<file path="config.mk">
export PLATFORM = ihp-sg13g2
export DESIGN_NAME = uart_tx_arbiter
export DESIGN_NICKNAME = d
export VERILOG_FILES = /design/src/rtl/uart_tx_arbiter.sv
export SDC_FILE = /design/constraint.sdc
export NUM_CORES = 1
export LEC_CHECK = 0
export BUFFER_PORTS_ARGS = -buffer_cell sg13g2_buf_2
export CAP_MARGIN = 10
export CORE_AREA = 18 18 95 98
export CTS_BUF_LIST = sg13g2_buf_2 sg13g2_buf_4 sg13g2_buf_8
export CTS_CLUSTER_DIAMETER = 50
export DETAILED_ROUTE_END_ITERATION = 16
export DIE_AREA = 0 0 113 116
export GPL_ROUTABILITY_DRIVEN = 0
export GPL_TIMING_DRIVEN = 0
export PLACE_DENSITY_LB_ADDON = 0.3
export SETUP_SLACK_MARGIN = 0.2
export SLEW_MARGIN = 20
export SYNTH_ARGS = -nofsm -noshare
export SYNTH_HDL_FRONTEND = slang
export SYNTH_SLANG_ARGS = --single-unit
</file>
<file path="constraint.sdc">
create_clock -name clk_i -period 1.23 [get_ports clk_i]
set_input_delay 0.1845 -clock clk_i [delete_from_list [all_inputs] [get_ports clk_i]]
set_output_delay 0.1845 -clock clk_i [all_outputs]
set_load 0.02 [all_outputs]
</file>
<file path="src/rtl/uart_tx_arbiter.sv">
// Round-robin scheduler sharing one uart_txd among NUM_REQ byte sources.
// Grants a source, latches its byte, pulses ena, then follows rts through the frame.
module uart_tx_arbiter #(
  parameter int  NUM_REQ      = 4,
  parameter int  BUSY_TIMEOUT = 16,
  localparam int IDX_W        = $clog2(NUM_REQ)
) (
  input  logic                 clk_i,
  input  logic                 arst_n_i,
  input  logic [NUM_REQ-1:0]   req_valid_i,
  input  logic [NUM_REQ*8-1:0] req_data_i,
  output logic [NUM_REQ-1:0]   req_ready_o,
  output logic [7:0]           tx_d_o,
  output logic                 tx_ena_o,
  input  logic                 tx_rts_i,
  output logic [IDX_W-1:0]     grant_o,
  output logic                 busy_o,
  output logic                 timeout_o
);

  localparam int CNT_W = $clog2(BUSY_TIMEOUT + 1);

  typedef enum logic [2:0] {
    IDLE,
    ACCEPT,
    START,
    WAIT_BUSY,
    WAIT_DONE
  } state_e;

  state_e           state_q, state_d;
  logic [IDX_W-1:0] rr_ptr_q, rr_ptr_d;
  logic [IDX_W-1:0] winner_q, winner_d;
  logic [IDX_W-1:0] grant_q, grant_d;
  logic [7:0]       tx_d_q, tx_d_d;
  logic [CNT_W-1:0] cnt_q, cnt_d;
  logic [IDX_W-1:0] rr_pick;
  logic             rr_found;

  // First valid source strictly after rr_ptr_q; the modulo keeps non-power-of-two counts in range.
  always_comb begin
    int idx;
    idx      = 0;
    rr_pick  = rr_ptr_q;
    rr_found = 1'b0;
    for (int off = 1; off <= NUM_REQ; off++) begin
      idx = (int'(rr_ptr_q) + off) % NUM_REQ;
      if (!rr_found && req_valid_i[IDX_W'(idx)]) begin
        rr_found = 1'b1;
        rr_pick  = IDX_W'(idx);
      end
    end
  end

  always_comb begin
    state_d     = state_q;
    rr_ptr_d    = rr_ptr_q;
    winner_d    = winner_q;
    grant_d     = grant_q;
    tx_d_d      = tx_d_q;
    cnt_d       = cnt_q;
    req_ready_o = '0;
    tx_ena_o    = 1'b0;
    timeout_o   = 1'b0;
    unique case (state_q)
      IDLE: begin
        if (rr_found && tx_rts_i) begin
          winner_d = rr_pick;
          state_d  = ACCEPT;
        end
      end
      ACCEPT: begin
        // The pointer advances even when the source withdrew, so it loses priority either way.
        req_ready_o[winner_q] = 1'b1;
        tx_d_d   = req_data_i[{winner_q, 3'b000} +: 8];
        grant_d  = winner_q;
        rr_ptr_d = winner_q;
        state_d  = req_valid_i[winner_q] ? START : IDLE;
      end
      START: begin
        tx_ena_o = 1'b1;
        cnt_d    = CNT_W'(1);
        state_d  = WAIT_BUSY;
      end
      WAIT_BUSY: begin
        if (!tx_rts_i) begin
          state_d = WAIT_DONE;
        end else if (cnt_q == CNT_W'(BUSY_TIMEOUT)) begin
          timeout_o = 1'b1;
          state_d   = IDLE;
        end else begin
          cnt_d = cnt_q + 1'b1;
        end
      end
      WAIT_DONE: begin
        if (tx_rts_i) state_d = IDLE;
      end
      default: state_d = IDLE;
    endcase
  end

  always_ff @(posedge clk_i or negedge arst_n_i) begin
    if (!arst_n_i) begin
      state_q  <= IDLE;
      rr_ptr_q <= IDX_W'(NUM_REQ - 1);
      winner_q <= '0;
      grant_q  <= '0;
      tx_d_q   <= '0;
      cnt_q    <= '0;
    end else begin
      state_q  <= state_d;
      rr_ptr_q <= rr_ptr_d;
      winner_q <= winner_d;
      grant_q  <= grant_d;
      tx_d_q   <= tx_d_d;
      cnt_q    <= cnt_d;
    end
  end

  assign tx_d_o  = tx_d_q;
  assign grant_o = grant_q;
  assign busy_o  = (state_q != IDLE);

endmodule

</file>
After elaboration in Yosys (flattened, before gate mapping)
Cells that the tools add are included.
{ "totals": {"in_bits": 39, "out_inout_bits": 17, "elab_cells": 80, "ff_bits": 22} }
{ "op_classes": {"add_sub_neg": 5, "magnitude_cmp": 6, "mux": 38, "shift": 1, "n_reduce_logical": 14, "eq_ne": 10} }
{ "op_table": {"columns": ["op", "n"], "rows": [
  ["indexed part select 32 x 6 -> 8 bit", 1],
  ["2-to-1 mux 1 bit", 18],
  ["< comparator 2 x 4 -> 1 bit, second input constant", 4],
  ["case mux 3 bit (5 select lines)", 1],
  ["2-to-1 mux 3 bit", 4],
  ["binary-select mux 1 bit (select 2 bit)", 5],
  ["2-to-1 mux 2 bit", 5],
  ["2-to-1 mux 5 bit", 2],
  ["case mux 5 bit (2 select lines)", 1],
  ["inequality test 2 bit, second input constant", 4],
  ["== test 3 x 2 -> 1 bit, second input constant", 2],
  ["AND reduction 3 bit", 2],
  ["adder 5 x 1 -> 5 bit, second input constant", 1],
  ["== test 5 bit, second input constant", 1],
  ["logical AND 1 bit", 5],
  ["adder 2 x 1 -> 2 bit, second input constant", 2],
  ["adder 2 bit, second input constant", 2],
  ["2-to-1 mux 4 bit", 1],
  ["== test 3 x 1 -> 1 bit, second input constant", 1],
  ["== test 3 bit, second input constant", 1],
  ["logical NOT 1 bit", 3],
  ["logical NOT 3 bit", 1],
  ["< comparator 2 x 3 -> 1 bit, second input constant", 1],
  ["inequality test 3 bit, second input constant", 1],
  ["other kinds (5)", 5]
]} }

Depth between registers and ports, before layout
Gate-level depths: netlist of run 1.
{ "logic_depth": {"word_depth": 17, "ltp_mapped": 5, "mapped_depth_nobuf": 4} }

Worst setup path before layout of run 1
No wires, ideal clock.
{ "synth_path": {"path_type": "register to output", "startpoint": "register state_q[0]", "endpoint": "output req_ready_o[0]", "stages_incl_launch_ff": 4, "setup_slack_ps": 311, "arrival_ps": 734, "required_ps": 1046, "n_path_buf": 0, "cell_sequence": "dfrbpq_1 -> nor2b_1 -> nand2_2 -> nor3_1"} }
{ "synth_via": {"elab_chain_cells": 2} }
{ "synth_rtl": {"columns": ["item", "line_no", "source"], "rows": [
  ["start: declaration", "31", "state_e state_q, state_d;"],
  ["start signal: assignment", "111", "state_q <= state_d;"],
  ["== test 3 x 1 -> 1 bit", "65", "unique case (state_q)"],
  ["2-to-1 mux 4 bit", "65", null],
  ["end: declaration", "12", "output logic [NUM_REQ-1:0] req_ready_o,"]
]} }
Every way passes these cells.

Final worst setup path of run 1
{ "layout_path": {"startpoint": "register cnt_q[1]", "endpoint": "register cnt_q[0]"} }
{ "layout_via": {"elab_chain_cells": 3} }
{ "layout_rtl": {"columns": ["item", "line_no", "source"], "rows": [
  ["start: declaration", "36", "logic [CNT_W-1:0] cnt_q, cnt_d;"],
  ["start signal: assignment", "116", "cnt_q <= cnt_d;"],
  ["== test 5 bit", "88", "end else if (cnt_q == CNT_W'(BUSY_TIMEOUT)) begin"],
  ["inequality test 2 bit (no source line)", null, null],
  ["AND reduction 3 bit (no source line)", null, null]
]} }
Every way passes these cells.
A chain may end at the register's enable or synchronous reset.

==> impl_results.html, run 1 <==
<table>
<tr><th>Metric</th><th>Value</th></tr>
<tr><th colspan="2">Critical path</th></tr>
<tr><td>Arrival time worst endpoint</td><td>1150 ps</td></tr>
<tr><td>Req. time, crit path</td><td>1300 ps</td></tr>
<tr><td>Worst Setup Path Type</td><td>reg2reg</td></tr>
<tr><td>Element type at the critical path start</td><td>flip-flop</td></tr>
<tr><td>Endpoint class of the critical path</td><td>flip-flop</td></tr>
<tr><td>Max FO, Critical Path</td><td>2</td></tr>
<tr><th colspan="2">Logic synthesis</th></tr>
<tr><td>Syn Inst Count</td><td>118</td></tr>
<tr><td>Simple-gate share of the synthesized area</td><td>0.187</td></tr>
<tr><td>Nets in the synthesized netlist</td><td>157</td></tr>
<tr><td>Mean Syn Cell Area</td><td>19.7 um^2</td></tr>
<tr><td>Post-synthesis sequential area ratio</td><td>0.463</td></tr>
<tr><td>Cell type with the highest aggregate area in the netlist</td><td>sg13g2_dfrbpq_1</td></tr>
<tr><td>Post-Synthesis Cell Area</td><td>2330 um^2</td></tr>
<tr><td>Portion of synthesized cell area occupied by the leading cell type</td><td>0.463</td></tr>
<tr><td>Multiplexer fraction of the synthesized cell area</td><td>0.226</td></tr>
<tr><td>Xor/xnor cell area share of the yosys netlist</td><td>0.0187</td></tr>
<tr><td>Complex-gate fraction of the synthesized area</td><td>0.0630</td></tr>
<tr><td>Number of warnings reported in the yosys synthesis log</td><td>1</td></tr>
<tr><td>Post-synthesis sequential element count</td><td>22</td></tr>
<tr><td>Number of different library cells in the post-synthesis netlist</td><td>29</td></tr>
<tr><td>Combinational family with the most area after synthesis</td><td>multiplexers</td></tr>
<tr><td>Cells taking the most area after synthesis</td><td>sg13g2_dfrbpq_1, sg13g2_mux4_1, sg13g2_mux2_1, sg13g2_nor3_1, sg13g2_nor2_1</td></tr>
<tr><th colspan="2">Route</th></tr>
<tr><td>Violation count after the first detailed-routing iteration</td><td>47</td></tr>
<tr><td>Routed WL</td><td>5840 um</td></tr>
<tr><td>DRC Markers</td><td>0</td></tr>
<tr><td>Antenna viol nets, final</td><td>0</td></tr>
<tr><td>Via density</td><td>approximately 6</td></tr>
<tr><td>Count of TritonRoute iterations in the first routing pass</td><td>4</td></tr>
<tr><td>Average wire length per cell after detail routing</td><td>27.9 um</td></tr>
<tr><td>Vias after detailed routing</td><td>1,236</td></tr>
<tr><th colspan="2">Clock network</th></tr>
<tr><td>CTS root buffer</td><td>sg13g2_buf_4</td></tr>
<tr><td>Clock Tree Buf Depth</td><td>2</td></tr>
<tr><td>TritonCTS Buffers</td><td>5</td></tr>
<tr><td>Clock Sinks</td><td>22</td></tr>
<tr><td>Total number of H-tree levels</td><td>2</td></tr>
<tr><td>TritonCTS clock tree</td><td>built</td></tr>
<tr><td>Worst skew pair latency</td><td>between 150 and 200 ps</td></tr>
<tr><td>Clock transition time at the flip-flop clock pins of the worst setup and hold paths</td><td>40 ps</td></tr>
<tr><td>Hold buffer count at CTS</td><td>0</td></tr>
<tr><th colspan="2">Floorplanning</th></tr>
<tr><td>Die span in x</td><td>roughly 110 um</td></tr>
<tr><td>Floorplan core area</td><td>5770 um^2</td></tr>
<tr><td>IO Pins</td><td>56</td></tr>
<tr><td>Area of the die</td><td>13,100 um^2</td></tr>
<tr><td>Number of tap cells added at floorplan</td><td>0</td></tr>
<tr><td>Number of rows created at floorplan</td><td>20</td></tr>
<tr><td>Die Span Y</td><td>116 um</td></tr>
<tr><td>Initial cell density of the core</td><td>0.404</td></tr>
<tr><th colspan="2">GRT</th></tr>
<tr><td>Initial antenna violation count</td><td>0</td></tr>
<tr><td>Global route total overflow</td><td>0</td></tr>
<tr><td>Maximum number of pins on one net before global-route repair</td><td>9</td></tr>
<tr><td>Wire length of the first global-routing pass</td><td>8920 um</td></tr>
<tr><td>GRT Overall Usage</td><td>0.0619</td></tr>
<tr><td>Number of global-route vias before repair</td><td>1,295</td></tr>
<tr><th colspan="2">Power and ir drop</th></tr>
<tr><td>Net Sw Power</td><td>~0.0011 W</td></tr>
<tr><td>Clock group share of total power</td><td>0.083</td></tr>
<tr><td>Total leakage power</td><td>178 nW</td></tr>
<tr><td>Power share of the combinational group</td><td>0.491</td></tr>
<tr><td>Part of the total power dissipated in sequential elements</td><td>0.426</td></tr>
<tr><td>Switching portion of total power</td><td>0.297</td></tr>
<tr><td>Int Pwr</td><td>around 0.0026 W</td></tr>
<tr><td>Maximum ir drop on the vdd rail</td><td>12.2 mV</td></tr>
<tr><td>Power density of the placed cells</td><td>1120 nW/um^2</td></tr>
<tr><th colspan="2">Placed design</th></tr>
<tr><td>Estimated wirelength of the detail-placed design</td><td>4390 um</td></tr>
<tr><td>Area after DPL</td><td>2880 um^2</td></tr>
<tr><td>Buffers added on ports</td><td>55</td></tr>
<tr><th colspan="2">STA</th></tr>
<tr><td>Final number of hold-violating endpoints</td><td>0</td></tr>
<tr><td>Max Freq</td><td>about 930 MHz</td></tr>
<tr><td>Number of setup violations in the final report</td><td>0</td></tr>
<tr><td>Largest clock skew in the final design</td><td>1.71 ps</td></tr>
<tr><td>Tightest Pin Transition</td><td>251 ps</td></tr>
<tr><td>Post-layout minimum cycle time</td><td>1080 ps</td></tr>
<tr><td>RSZ-0062 raised after global routing</td><td>yes</td></tr>
<tr><td>Final Max Slew Viols</td><td>0</td></tr>
<tr><td>Ratio of final minimum period to clock period</td><td>0.876</td></tr>
<tr><td>Setup TNS Final</td><td>0 ps</td></tr>
<tr><td>Relative slew slack</td><td>0.900</td></tr>
<tr><td>Pins over their fanout limit</td><td>0</td></tr>
<tr><th colspan="2">Job</th></tr>
<tr><td>Count of maximum capacitance violations</td><td>0</td></tr>
<tr><th colspan="2">Hold path</th></tr>
<tr><td>Worst hold path class</td><td>in2reg</td></tr>
<tr><th colspan="2">Finish</th></tr>
<tr><td>Number of diodes added for antenna fixing</td><td>0</td></tr>
<tr><td>Synth-to-Final Area Change</td><td>42.9%</td></tr>
<tr><td>Most frequent standard cell in the layout excluding fill and tap cells</td><td>sg13g2_buf_2</td></tr>
<tr><td>Final Cell Area</td><td>3330 um^2</td></tr>
<tr><td>Proportion of layout cells with a drive suffix above 1</td><td>0.455</td></tr>
<tr><td>Net count of the finished layout</td><td>248</td></tr>
<tr><td>Total of fill cells in the finished design</td><td>304</td></tr>
<tr><td>Commonest non-fill, non-tap cells in the layout</td><td>sg13g2_buf_2, sg13g2_buf_1, sg13g2_dfrbpq_1</td></tr>
<tr><th colspan="2">Status</th></tr>
<tr><td>Outcome</td><td>finished, final reports clean</td></tr>
</table>
synthesized netlist by cell type:
master and n:
sg13g2_or2_1 1, sg13g2_mux2_1 9, sg13g2_nand2b_1 3, sg13g2_a22oi_1 4, sg13g2_and3_1 1, sg13g2_a21o_1 1
sg13g2_nor4_1 1, sg13g2_nand3_1 3, sg13g2_nor2b_2 1, sg13g2_and2_1 2, sg13g2_buf_4 2, sg13g2_xor2_1 3
sg13g2_nor3_1 8, sg13g2_mux4_1 9, sg13g2_buf_8 1, sg13g2_nor2_1 9, sg13g2_nand2_2 1, sg13g2_inv_1 7
sg13g2_dfrbpq_1 22, sg13g2_o21ai_1 4, sg13g2_mux2_2 1, sg13g2_nand2_1 8, sg13g2_nor2b_1 3, sg13g2_nand3b_1 1
sg13g2_nor2_2 2, sg13g2_buf_2 1, sg13g2_a21oi_1 6, sg13g2_nand4_1 3, sg13g2_or4_2 1
sequential cells by signal, indices dropped and copies added (netlist names):
signal    cells
state_q       3
cnt_q         5
tx_d_o        8
winner_q      2
rr_ptr_q      2
grant_o       2
cell families after synthesis:
| family | after synthesis |
|---|---|
| compound gates | 15 |
| xor+xnor | 3 |
| buf+inv | 11 |
| flops | 22 |
| mux | 19 |
| simple gates | 48 |
timing repair:
action / 4_1_cts / 5_1_grt
setup buffers: 18 / 4
endpoints found under the setup margin: 15 / 15
pin swaps: 3 / 4
resized for setup: 31 / 5
cell type report:
class	instances	area (um^2)	area share
Multi-Input combinational cell	85	1210	0.365
Clock buffer	5	72.6	0.0218
Inverter	7	50.8	0.0153
Timing Repair Buffer	84	806	0.242
Buffer	4	85.3	0.0256
Sequential cell	22	1090	0.328
Clock inverter	2	10.9	0.00327
path summary, 6_finish.rpt:
| kind | from | to | cells past startpoint | slack [ps] |
|---|---|---|---|---|
| max | cnt_q[1]$_DFFE_PN0P_ | cnt_q[0]$_DFFE_PN0P_ | 10 | 150 |
| min | tx_rts_i | state_q[2]$_DFFE_PN0P_ | 2 | 160 |
| min reg2reg | grant_o[1]$_DFFE_PN0P_ | grant_o[1]$_DFFE_PN0P_ | 1 | 320 |
| min in group asynchronous | arst_n_i | state_q[0]$_DFFE_PN0P_ | 2 | 310 |
| max in group asynchronous | arst_n_i | tx_d_o[4]$_DFFE_PN0P_ | 3 | 600 |
| max reg2reg | cnt_q[1]$_DFFE_PN0P_ | cnt_q[0]$_DFFE_PN0P_ | 10 | 150 |
critical path, stage by stage (launching register included):
cell and delay (ps):
sg13g2_dfrbpq_2 190, sg13g2_nor4_2 150, sg13g2_nand2_2 90, sg13g2_buf_1 80
sg13g2_buf_1 60, sg13g2_buf_1 60, sg13g2_buf_1 70, sg13g2_buf_1 70
sg13g2_buf_2 80, sg13g2_nand3b_1 40, sg13g2_nand3_1 70
layer usage:
layer / vias to the layer above / track usage / routed length (um)
Metal2: 572 / 0.175 / 3660
Metal3: 24 / 0.0764 / 1980
Metal4: 0 / 0.00704 / 198
Metal1: 640 / - / -
Metal5: - / 0 / 0
power by group through the flow:
| stage | registers (W) | logic (W) | clock network, W |
|---|---|---|---|
| after detailed placement | 0.00162 | 0.00143 | 0 |
| after floorplan | 0.00166 | 0.000961 | 0 |
| after global routing | 0.00162 | 0.00196 | 0.000349 |
| after global placement | 0.00160 | 0.00138 | 0 |
| final | 0.00159 | 0.00183 | 0.000309 |
| after CTS | 0.00159 | 0.00172 | 0.000318 |
metrics by stage:
| stage | total power, W | instances | worst slack (ps) | hold WS [ps] | utilization |
|---|---|---|---|---|---|
| 5_1_grt | 0.00393 | 209 | 90.5 | 170 | 0.577 |
| 6_report | 0.00373 | 209 | 152 | 161 | 0.577 |
| 4_1_cts | 0.00363 | 205 | 171 | 153 | 0.564 |
| 2_1_floorplan | 0.00262 | 118 | 311 | 240 | - |
| 3_3_place_gp | 0.00298 | 173 | 250 | 301 | 0.490 |
| 3_5_place_dp | 0.00305 | 180 | -35.0 | 304 | 0.499 |
(Power assumes the default switching activity.)
==> run 2, diff against run 1 <==
Settings changed: BUFFER_PORTS_ARGS -buffer_cell sg13g2_buf_2 to -buffer_cell sg13g2_buf_1.
==> run 2 against run 1 <==
- sequential share of layout area increased by 1.4 points
- via count increased by 0.40%
- largest cell class unchanged
- final cell count decreased by 0.96%
- combinational power decreased by 5%
- non-clock buffer count decreased by 2
- largest power group unchanged
- highest routed layer unchanged
==> impl_results.html, run 2 (same netlist as run 1, synthesis figures left out) <==
<table>
<tr><th>Metric</th><th>Value</th></tr>
<tr><th colspan="2">Route</th></tr>
<tr><td>Max Used Layer</td><td>Metal4</td></tr>
<tr><td>Total Metal3 wirelength after detailed routing</td><td>2030 um (+2.6%)</td></tr>
<tr><td>Antenna viol nets, final</td><td>0 (unchanged)</td></tr>
<tr><td>Average wire length per cell after detail routing</td><td>27.7 um (-0.81%)</td></tr>
<tr><td>DRC Markers</td><td>0 (unchanged)</td></tr>
<tr><td>Vias after detailed routing</td><td>1,241 (+0.40%)</td></tr>
<tr><td>Via density</td><td>6.00 (+1.4%)</td></tr>
<tr><td>Routed WL</td><td>5740 um (-1.8%)</td></tr>
<tr><td>Length of routed wiring on Metal2</td><td>3490 um (-4.8%)</td></tr>
<tr><td>Wire length on Metal4</td><td>217 um (+9.6%)</td></tr>
<tr><td>Count of TritonRoute iterations in the first routing pass</td><td>4 (unchanged)</td></tr>
<tr><td>Violation count after the first detailed-routing iteration</td><td>67 (+43%)</td></tr>
<tr><th colspan="2">STA</th></tr>
<tr><td>Relative slew slack</td><td>0.906 (+0.00626)</td></tr>
<tr><td>Number of setup violations in the final report</td><td>0 (unchanged)</td></tr>
<tr><td>Tightest hold margin</td><td>214 ps (+52.5 ps)</td></tr>
<tr><td>Largest clock skew in the final design</td><td>3.57 ps (+1.86 ps)</td></tr>
<tr><td>PnR worst setup slack</td><td>158 ps (+6.18 ps)</td></tr>
<tr><td>Final number of hold-violating endpoints</td><td>0 (unchanged)</td></tr>
<tr><td>Pins over their fanout limit</td><td>0 (unchanged)</td></tr>
<tr><td>Final Max Slew Viols</td><td>0 (unchanged)</td></tr>
<tr><td>Tightest Pin Transition</td><td>235 ps (-15.7 ps)</td></tr>
<tr><td>Post-layout minimum cycle time</td><td>1070 ps (-6.18 ps)</td></tr>
<tr><td>Max Freq</td><td>933 MHz (+0.58%)</td></tr>
<tr><td>Setup TNS Final</td><td>0 ps (unchanged)</td></tr>
<tr><td>RSZ-0062 raised after global routing</td><td>yes</td></tr>
<tr><td>Ratio of final minimum period to clock period</td><td>0.871 (-0.00502)</td></tr>
<tr><th colspan="2">Floorplanning</th></tr>
<tr><td>Number of tap cells added at floorplan</td><td>0 (unchanged)</td></tr>
<tr><td>Area of the die</td><td>13,100 um^2 (unchanged)</td></tr>
<tr><td>Floorplan core area</td><td>5770 um^2 (unchanged)</td></tr>
<tr><td>Die span in x</td><td>113 um (unchanged)</td></tr>
<tr><td>Number of rows created at floorplan</td><td>20 (unchanged)</td></tr>
<tr><td>Die Span Y</td><td>116 um (unchanged)</td></tr>
<tr><td>IO Pins</td><td>56 (unchanged)</td></tr>
<tr><td>Initial cell density of the core</td><td>0.404 (unchanged)</td></tr>
<tr><th colspan="2">Placed design</th></tr>
<tr><td>Buffers added on ports</td><td>55 (unchanged)</td></tr>
<tr><td>Estimated wirelength of the detail-placed design</td><td>4220 um (-4.1%)</td></tr>
<tr><td>Area after DPL</td><td>2780 um^2 (-3.5%)</td></tr>
<tr><td>Placement Setup Slack</td><td>-57.9 ps (-22.9 ps)</td></tr>
<tr><th colspan="2">Clock network</th></tr>
<tr><td>Total number of H-tree levels</td><td>2 (unchanged)</td></tr>
<tr><td>Hold buffer count at CTS</td><td>0 (unchanged)</td></tr>
<tr><td>TritonCTS clock tree</td><td>built</td></tr>
<tr><td>CTS root buffer</td><td>sg13g2_buf_4</td></tr>
<tr><td>Clock Tree Buf Depth</td><td>2 (unchanged)</td></tr>
<tr><td>TritonCTS Buffers</td><td>5 (unchanged)</td></tr>
<tr><td>Clock Sinks</td><td>22 (unchanged)</td></tr>
<tr><td>Clock transition time at the flip-flop clock pins of the worst setup and hold paths</td><td>40 ps (about the same)</td></tr>
<tr><td>Worst skew pair latency</td><td>190 ps (about the same)</td></tr>
<tr><th colspan="2">Finish</th></tr>
<tr><td>Number of flip-flops in the largest register</td><td>8 (unchanged)</td></tr>
<tr><td>Reg area</td><td>1090 um^2 (unchanged)</td></tr>
<tr><td>Number of diodes added for antenna fixing</td><td>0 (unchanged)</td></tr>
<tr><td>Total of fill cells in the finished design</td><td>327 (+7.6%)</td></tr>
<tr><td>Proportion of layout cells with a drive suffix above 1</td><td>0.222 (-0.232)</td></tr>
<tr><td>Net count of the finished layout</td><td>246 (-0.81%)</td></tr>
<tr><td>Area taken by multi-input logic gates</td><td>1220 um^2 (+0.15%)</td></tr>
<tr><td>Synth-to-Final Area Change</td><td>37.1%</td></tr>
<tr><td>Most frequent standard cell in the layout excluding fill and tap cells</td><td>sg13g2_buf_1</td></tr>
<tr><td>Commonest non-fill, non-tap cells in the layout</td><td>sg13g2_buf_1, sg13g2_dfrbpq_1, sg13g2_mux4_1, sg13g2_mux2_1, sg13g2_nor2_1</td></tr>
<tr><td>Final Cell Area</td><td>3200 um^2 (-4.0%)</td></tr>
<tr><th colspan="2">Critical path</th></tr>
<tr><td>Arrival time worst endpoint</td><td>890 ps (-260 ps)</td></tr>
<tr><td>Endpoint class of the critical path</td><td>output pin</td></tr>
<tr><td>Element type at the critical path start</td><td>flip-flop</td></tr>
<tr><td>Max FO, Critical Path</td><td>4 (+2)</td></tr>
<tr><td>Worst Setup Path Type</td><td>reg2out</td></tr>
<tr><td>Req. time, crit path</td><td>1050 ps (-250 ps)</td></tr>
<tr><th colspan="2">GRT</th></tr>
<tr><td>GRT Overall Usage</td><td>0.0606 (-0.00133)</td></tr>
<tr><td>Initial antenna violation count</td><td>0 (unchanged)</td></tr>
<tr><td>Number of global-route vias before repair</td><td>1,227 (-5.3%)</td></tr>
<tr><td>Maximum number of pins on one net before global-route repair</td><td>9 (unchanged)</td></tr>
<tr><td>Global route total overflow</td><td>0 (unchanged)</td></tr>
<tr><td>Wire length of the first global-routing pass</td><td>8600 um (-3.5%)</td></tr>
<tr><th colspan="2">Power and ir drop</th></tr>
<tr><td>Part of the total power dissipated in sequential elements</td><td>0.437 (+0.011)</td></tr>
<tr><td>Overall power after layout</td><td>0.00364 W (-2.5%)</td></tr>
<tr><td>Power density of the placed cells</td><td>1140 nW/um^2 (+1.6%)</td></tr>
<tr><td>Switching portion of total power</td><td>0.301 (+0.00406)</td></tr>
<tr><td>Power share of the combinational group</td><td>0.477 (-0.014)</td></tr>
<tr><td>Maximum ir drop on the vdd rail</td><td>4.74 mV (-61%)</td></tr>
<tr><td>Int Pwr</td><td>0.00254 W (-3.0%)</td></tr>
<tr><td>Total leakage power</td><td>180 nW (+1.1%)</td></tr>
<tr><td>Clock group share of total power</td><td>0.086 (+0.003)</td></tr>
<tr><td>Net Sw Power</td><td>0.00109 W (-1.1%)</td></tr>
<tr><th colspan="2">Status</th></tr>
<tr><td>Outcome</td><td>finished, final reports clean</td></tr>
<tr><th colspan="2">Hold path</th></tr>
<tr><td>Worst hold path class</td><td>in2reg</td></tr>
<tr><th colspan="2">Job</th></tr>
<tr><td>Count of maximum capacitance violations</td><td>0 (unchanged)</td></tr>
</table>
-- run 2: layer usage --
layer,global-route usage,vias up
Metal1,-,640
Metal4,0,0
Metal2,0.171,551
Metal3,0.0809,50
Metal5,0,-
-- run 2: timing repair --
item                                    in CTS  in global routing
resized for setup                           35                  4
endpoints found under the setup margin      16                 13
setup buffers                               12                  8
pin swaps                                    4                  5
-- run 2: power by group through the flow --
stage | clock (W) | combinational (W) | sequential, W
4_1_cts | 0.000323 | 0.00165 | 0.00159
2_1_floorplan | 0 | 0.000961 | 0.00166
3_3_place_gp | 0 | 0.00132 | 0.00160
6_report | 0.000313 | 0.00174 | 0.00159
3_5_place_dp | 0 | 0.00137 | 0.00161
5_1_grt | 0.000356 | 0.00187 | 0.00162
-- run 2: final cells by class --
type	instances	share of cell area
Inverter	7	0.0142
Multi-Input combinational cell	85	0.380
Sequential cell	22	0.341
Timing Repair Buffer	82	0.211
Clock inverter	2	0.00341
Clock buffer	5	0.0227
Buffer	4	0.0267
-- run 2: worst max-delay path, cell delays in order (launching register included) --
cell and delay (ps):
sg13g2_dfrbpq_2 200, sg13g2_nor2b_2 120, sg13g2_nand2_2 90, sg13g2_buf_4 100
sg13g2_nor3_2 60, sg13g2_buf_2 110
-- run 2: path summary, 6_finish.rpt --
check                                  startpoint                endpoint  slack (ps)  cells after the start
setup / recovery           state_q[0]$_DFFE_PN0P_          req_ready_o[2]         160                      5
hold / removal                           tx_rts_i  state_q[2]$_DFFE_PN0P_         210                      2
setup reg to reg           state_q[2]$_DFFE_PN0P_   tx_d_o[6]$_DFFE_PN0P_         260                      5
hold reg to reg            grant_o[1]$_DFFE_PN0P_  grant_o[1]$_DFFE_PN0P_         310                      1
max in group asynchronous                arst_n_i    cnt_q[4]$_DFFE_PN0P_         620                      3
min in group asynchronous                arst_n_i   tx_d_o[0]$_DFFE_PN0P_         300                      2
-- run 2: stage by stage --
step                      utilization  cells
after global placement          0.473    173
after global routing            0.554    207
after CTS                       0.540    199
after floorplan                     -    118
after detailed placement        0.482    180
final                           0.554    207
==> run 3, diff against run 2 <==
Settings changed: PLACE_DENSITY set to 0.69, PLACE_DENSITY_LB_ADDON 0.3 to unset.
==> run 3 against run 2 <==
- register-to-register slack worse by 98 ps
- sequential share of layout area is 0.76 points lower
- fmax is 0.38% higher
- worst hold slack got worse by 13 ps
- cell area is 2.4% higher
- non-clock buffer count is 3 higher
==> impl_results.html, run 3 (same netlist as run 1, synthesis figures left out) <==
<table>
<tr><th>Metric</th><th>Value</th></tr>
<tr><th colspan="2">Status</th></tr>
<tr><td>Outcome</td><td>finished, final reports clean</td></tr>
<tr><th colspan="2">Route</th></tr>
<tr><td>Routed WL</td><td>5740 um (about the same)</td></tr>
<tr><td>Violation count after the first detailed-routing iteration</td><td>126 (+88%)</td></tr>
<tr><td>Antenna viol nets, final</td><td>0 (unchanged)</td></tr>
<tr><td>Average wire length per cell after detail routing</td><td>27.3 um (-1.5%)</td></tr>
<tr><td>DRC Markers</td><td>0 (unchanged)</td></tr>
<tr><td>Count of TritonRoute iterations in the first routing pass</td><td>4 (unchanged)</td></tr>
<tr><td>Vias after detailed routing</td><td>1,241 (unchanged)</td></tr>
<tr><td>Via density</td><td>5.91 (-1.4%)</td></tr>
<tr><th colspan="2">Floorplanning</th></tr>
<tr><td>Area of the die</td><td>13,100 um^2 (unchanged)</td></tr>
<tr><td>Die span in x</td><td>113 um (unchanged)</td></tr>
<tr><td>Floorplan core area</td><td>5770 um^2 (unchanged)</td></tr>
<tr><td>Die Span Y</td><td>116 um (unchanged)</td></tr>
<tr><td>Number of tap cells added at floorplan</td><td>0 (unchanged)</td></tr>
<tr><td>Initial cell density of the core</td><td>0.404 (unchanged)</td></tr>
<tr><td>Number of rows created at floorplan</td><td>20 (unchanged)</td></tr>
<tr><td>IO Pins</td><td>56 (unchanged)</td></tr>
<tr><th colspan="2">Finish</th></tr>
<tr><td>Post-route core utilization</td><td>0.567 (+0.0135)</td></tr>
<tr><td>Number of flip-flops in the largest register</td><td>8 (unchanged)</td></tr>
<tr><td>Area taken by multi-input logic gates</td><td>1220 um^2 (unchanged)</td></tr>
<tr><td>Reg area</td><td>1090 um^2 (+0.17%)</td></tr>
<tr><td>Final std cells w/o fill</td><td>210 (+1.4%)</td></tr>
<tr><td>Synth-to-Final Area Change</td><td>40.5%</td></tr>
<tr><td>Total of fill cells in the finished design</td><td>309 (-5.5%)</td></tr>
<tr><td>Commonest non-fill, non-tap cells in the layout</td><td>sg13g2_buf_1, sg13g2_dfrbpq_1, sg13g2_mux4_1, sg13g2_mux2_1, sg13g2_nor2_1</td></tr>
<tr><td>Number of diodes added for antenna fixing</td><td>0 (unchanged)</td></tr>
<tr><td>Proportion of layout cells with a drive suffix above 1</td><td>0.229 (+0.00635)</td></tr>
<tr><td>Most frequent standard cell in the layout excluding fill and tap cells</td><td>sg13g2_buf_1</td></tr>
<tr><td>Net count of the finished layout</td><td>249 (+1.2%)</td></tr>
<tr><td>Final Cell Area</td><td>3270 um^2 (+2.4%)</td></tr>
<tr><th colspan="2">Hold path</th></tr>
<tr><td>Hold path start</td><td>tx_rts_i</td></tr>
<tr><td>Worst hold path class</td><td>in2reg</td></tr>
<tr><th colspan="2">Clock network</th></tr>
<tr><td>Clock Sinks</td><td>22 (unchanged)</td></tr>
<tr><td>Worst skew pair latency</td><td>190 ps (about the same)</td></tr>
<tr><td>TritonCTS clock tree</td><td>built</td></tr>
<tr><td>Hold buffer count at CTS</td><td>0 (unchanged)</td></tr>
<tr><td>TritonCTS Buffers</td><td>5 (unchanged)</td></tr>
<tr><td>Clock Tree Buf Depth</td><td>2 (unchanged)</td></tr>
<tr><td>Total number of H-tree levels</td><td>2 (unchanged)</td></tr>
<tr><td>Clock transition time at the flip-flop clock pins of the worst setup and hold paths</td><td>40 ps (about the same)</td></tr>
<tr><td>CTS root buffer</td><td>sg13g2_buf_4</td></tr>
<tr><th colspan="2">Critical path</th></tr>
<tr><td>Req. time, crit path</td><td>1310 ps (+260 ps)</td></tr>
<tr><td>Element type at the critical path start</td><td>flip-flop</td></tr>
<tr><td>Launching element of the worst setup path</td><td>cnt_q[0]$_DFFE_PN0P_</td></tr>
<tr><td>Arrival time worst endpoint</td><td>1140 ps (+250 ps)</td></tr>
<tr><td>Worst Setup Path Type</td><td>reg2reg</td></tr>
<tr><td>Worst reg2reg path startpoint</td><td>cnt_q[0]$_DFFE_PN0P_</td></tr>
<tr><td>Endpoint class of the critical path</td><td>flip-flop</td></tr>
<tr><td>Max FO, Critical Path</td><td>2 (-2)</td></tr>
<tr><th colspan="2">STA</th></tr>
<tr><td>Tightest Pin Transition</td><td>253 ps (+17.7 ps)</td></tr>
<tr><td>Max Freq</td><td>936 MHz (+0.38%)</td></tr>
<tr><td>Ratio of final minimum period to clock period</td><td>0.868 (-0.00330)</td></tr>
<tr><td>Final Max Slew Viols</td><td>0 (unchanged)</td></tr>
<tr><td>Largest clock skew in the final design</td><td>1.85 ps (-1.72 ps)</td></tr>
<tr><td>RSZ-0062 raised after global routing</td><td>yes</td></tr>
<tr><td>Final number of hold-violating endpoints</td><td>0 (unchanged)</td></tr>
<tr><td>Number of setup violations in the final report</td><td>0 (unchanged)</td></tr>
<tr><td>Tightest hold margin</td><td>201 ps (-13.1 ps)</td></tr>
<tr><td>Relative slew slack</td><td>0.899 (-0.00707)</td></tr>
<tr><td>Post-layout minimum cycle time</td><td>1070 ps (-4.06 ps)</td></tr>
<tr><td>Pins over their fanout limit</td><td>0 (unchanged)</td></tr>
<tr><th colspan="2">GRT</th></tr>
<tr><td>Initial antenna violation count</td><td>0 (unchanged)</td></tr>
<tr><td>Number of global-route vias before repair</td><td>1,219 (-0.65%)</td></tr>
<tr><td>GRT Overall Usage</td><td>0.0598 (-0.000783)</td></tr>
<tr><td>Maximum number of pins on one net before global-route repair</td><td>9 (unchanged)</td></tr>
<tr><td>Wire length of the first global-routing pass</td><td>8420 um (-2.1%)</td></tr>
<tr><td>Global route total overflow</td><td>0 (unchanged)</td></tr>
<tr><th colspan="2">Power and ir drop</th></tr>
<tr><td>Power density of the placed cells</td><td>1150 nW/um^2 (+0.74%)</td></tr>
<tr><td>Maximum ir drop on the vdd rail</td><td>7.20 mV (+52%)</td></tr>
<tr><td>Overall power after layout</td><td>0.00375 W (+3.2%)</td></tr>
<tr><td>Total leakage power</td><td>180 nW (-0.22%)</td></tr>
<tr><th colspan="2">Placed design</th></tr>
<tr><td>Estimated wirelength of the detail-placed design</td><td>4270 um (+1.3%)</td></tr>
<tr><td>Area after DPL</td><td>2780 um^2 (unchanged)</td></tr>
<tr><td>Buffers added on ports</td><td>55 (unchanged)</td></tr>
<tr><td>Number of cells in the design after placement</td><td>180 (unchanged)</td></tr>
<tr><th colspan="2">Job</th></tr>
<tr><td>Count of maximum capacitance violations</td><td>0 (unchanged)</td></tr>
</table>
## run 3: metal layers
metal,part of all wire,wire length [um],GRT usage
Metal5,0,0,0
Metal4,0.071,410,0.00493
Metal2,0.57,3280,0.170
Metal3,0.36,2050,0.0747
## run 3: layout make-up
type	count	area share
Buffer	4	0.0288
Clock buffer	5	0.0222
Clock inverter	2	0.00333
Inverter	7	0.0144
Multi-Input combinational cell	85	0.371
Sequential cell	22	0.334
Timing Repair Buffer	85	0.226
## run 3: through the flow
step / setup TNS (ps) / setup WS [ps]
after global routing: 0 / 97.0
after CTS: 0 / 184
after detailed placement: -25.8 / -14.5
after global placement: 0 / 235
final: 0 / 162
after floorplan: 0 / 311
## run 3: worst max-delay path: stages (launching register included)
cell             delay [ps]
sg13g2_dfrbpq_2         190
sg13g2_nor4_2           170
sg13g2_nand2_2           90
sg13g2_buf_1             80
sg13g2_buf_2             70
sg13g2_buf_1             60
sg13g2_buf_1             60
sg13g2_buf_2             80
sg13g2_nand2_1           60
sg13g2_nand3_1           80
## run 3: where the power goes
group          switching, W  internal [W]  total [W]
combinational      0.000810       0.00104    0.00185
sequential         0.000155       0.00143    0.00159
clock              0.000163      0.000155   0.000318
## run 3: worst paths after layout
kind	to	slack, ps	cells past startpoint
worst max-delay path	state_q[1]$_DFFE_PN0P_	160	9
worst min-delay path	state_q[2]$_DFFE_PN0P_	200	2
worst max register to register	state_q[1]$_DFFE_PN0P_	160	9
worst min register to register	grant_o[1]$_DFFE_PN0P_	310	1
max in group asynchronous	cnt_q[4]$_DFFE_PN0P_	650	3
min in group asynchronous	tx_d_o[0]$_DFFE_PN0P_	280	2
## run 3: repair_timing
| item | CTS | global route |
|---|---|---|
| pin swaps | 3 | 7 |
| gates cloned | 0 | 0 |
| resized for setup | 36 | 11 |
| setup buffers | 14 | 9 |
| endpoints found under the setup margin | 17 | 16 |
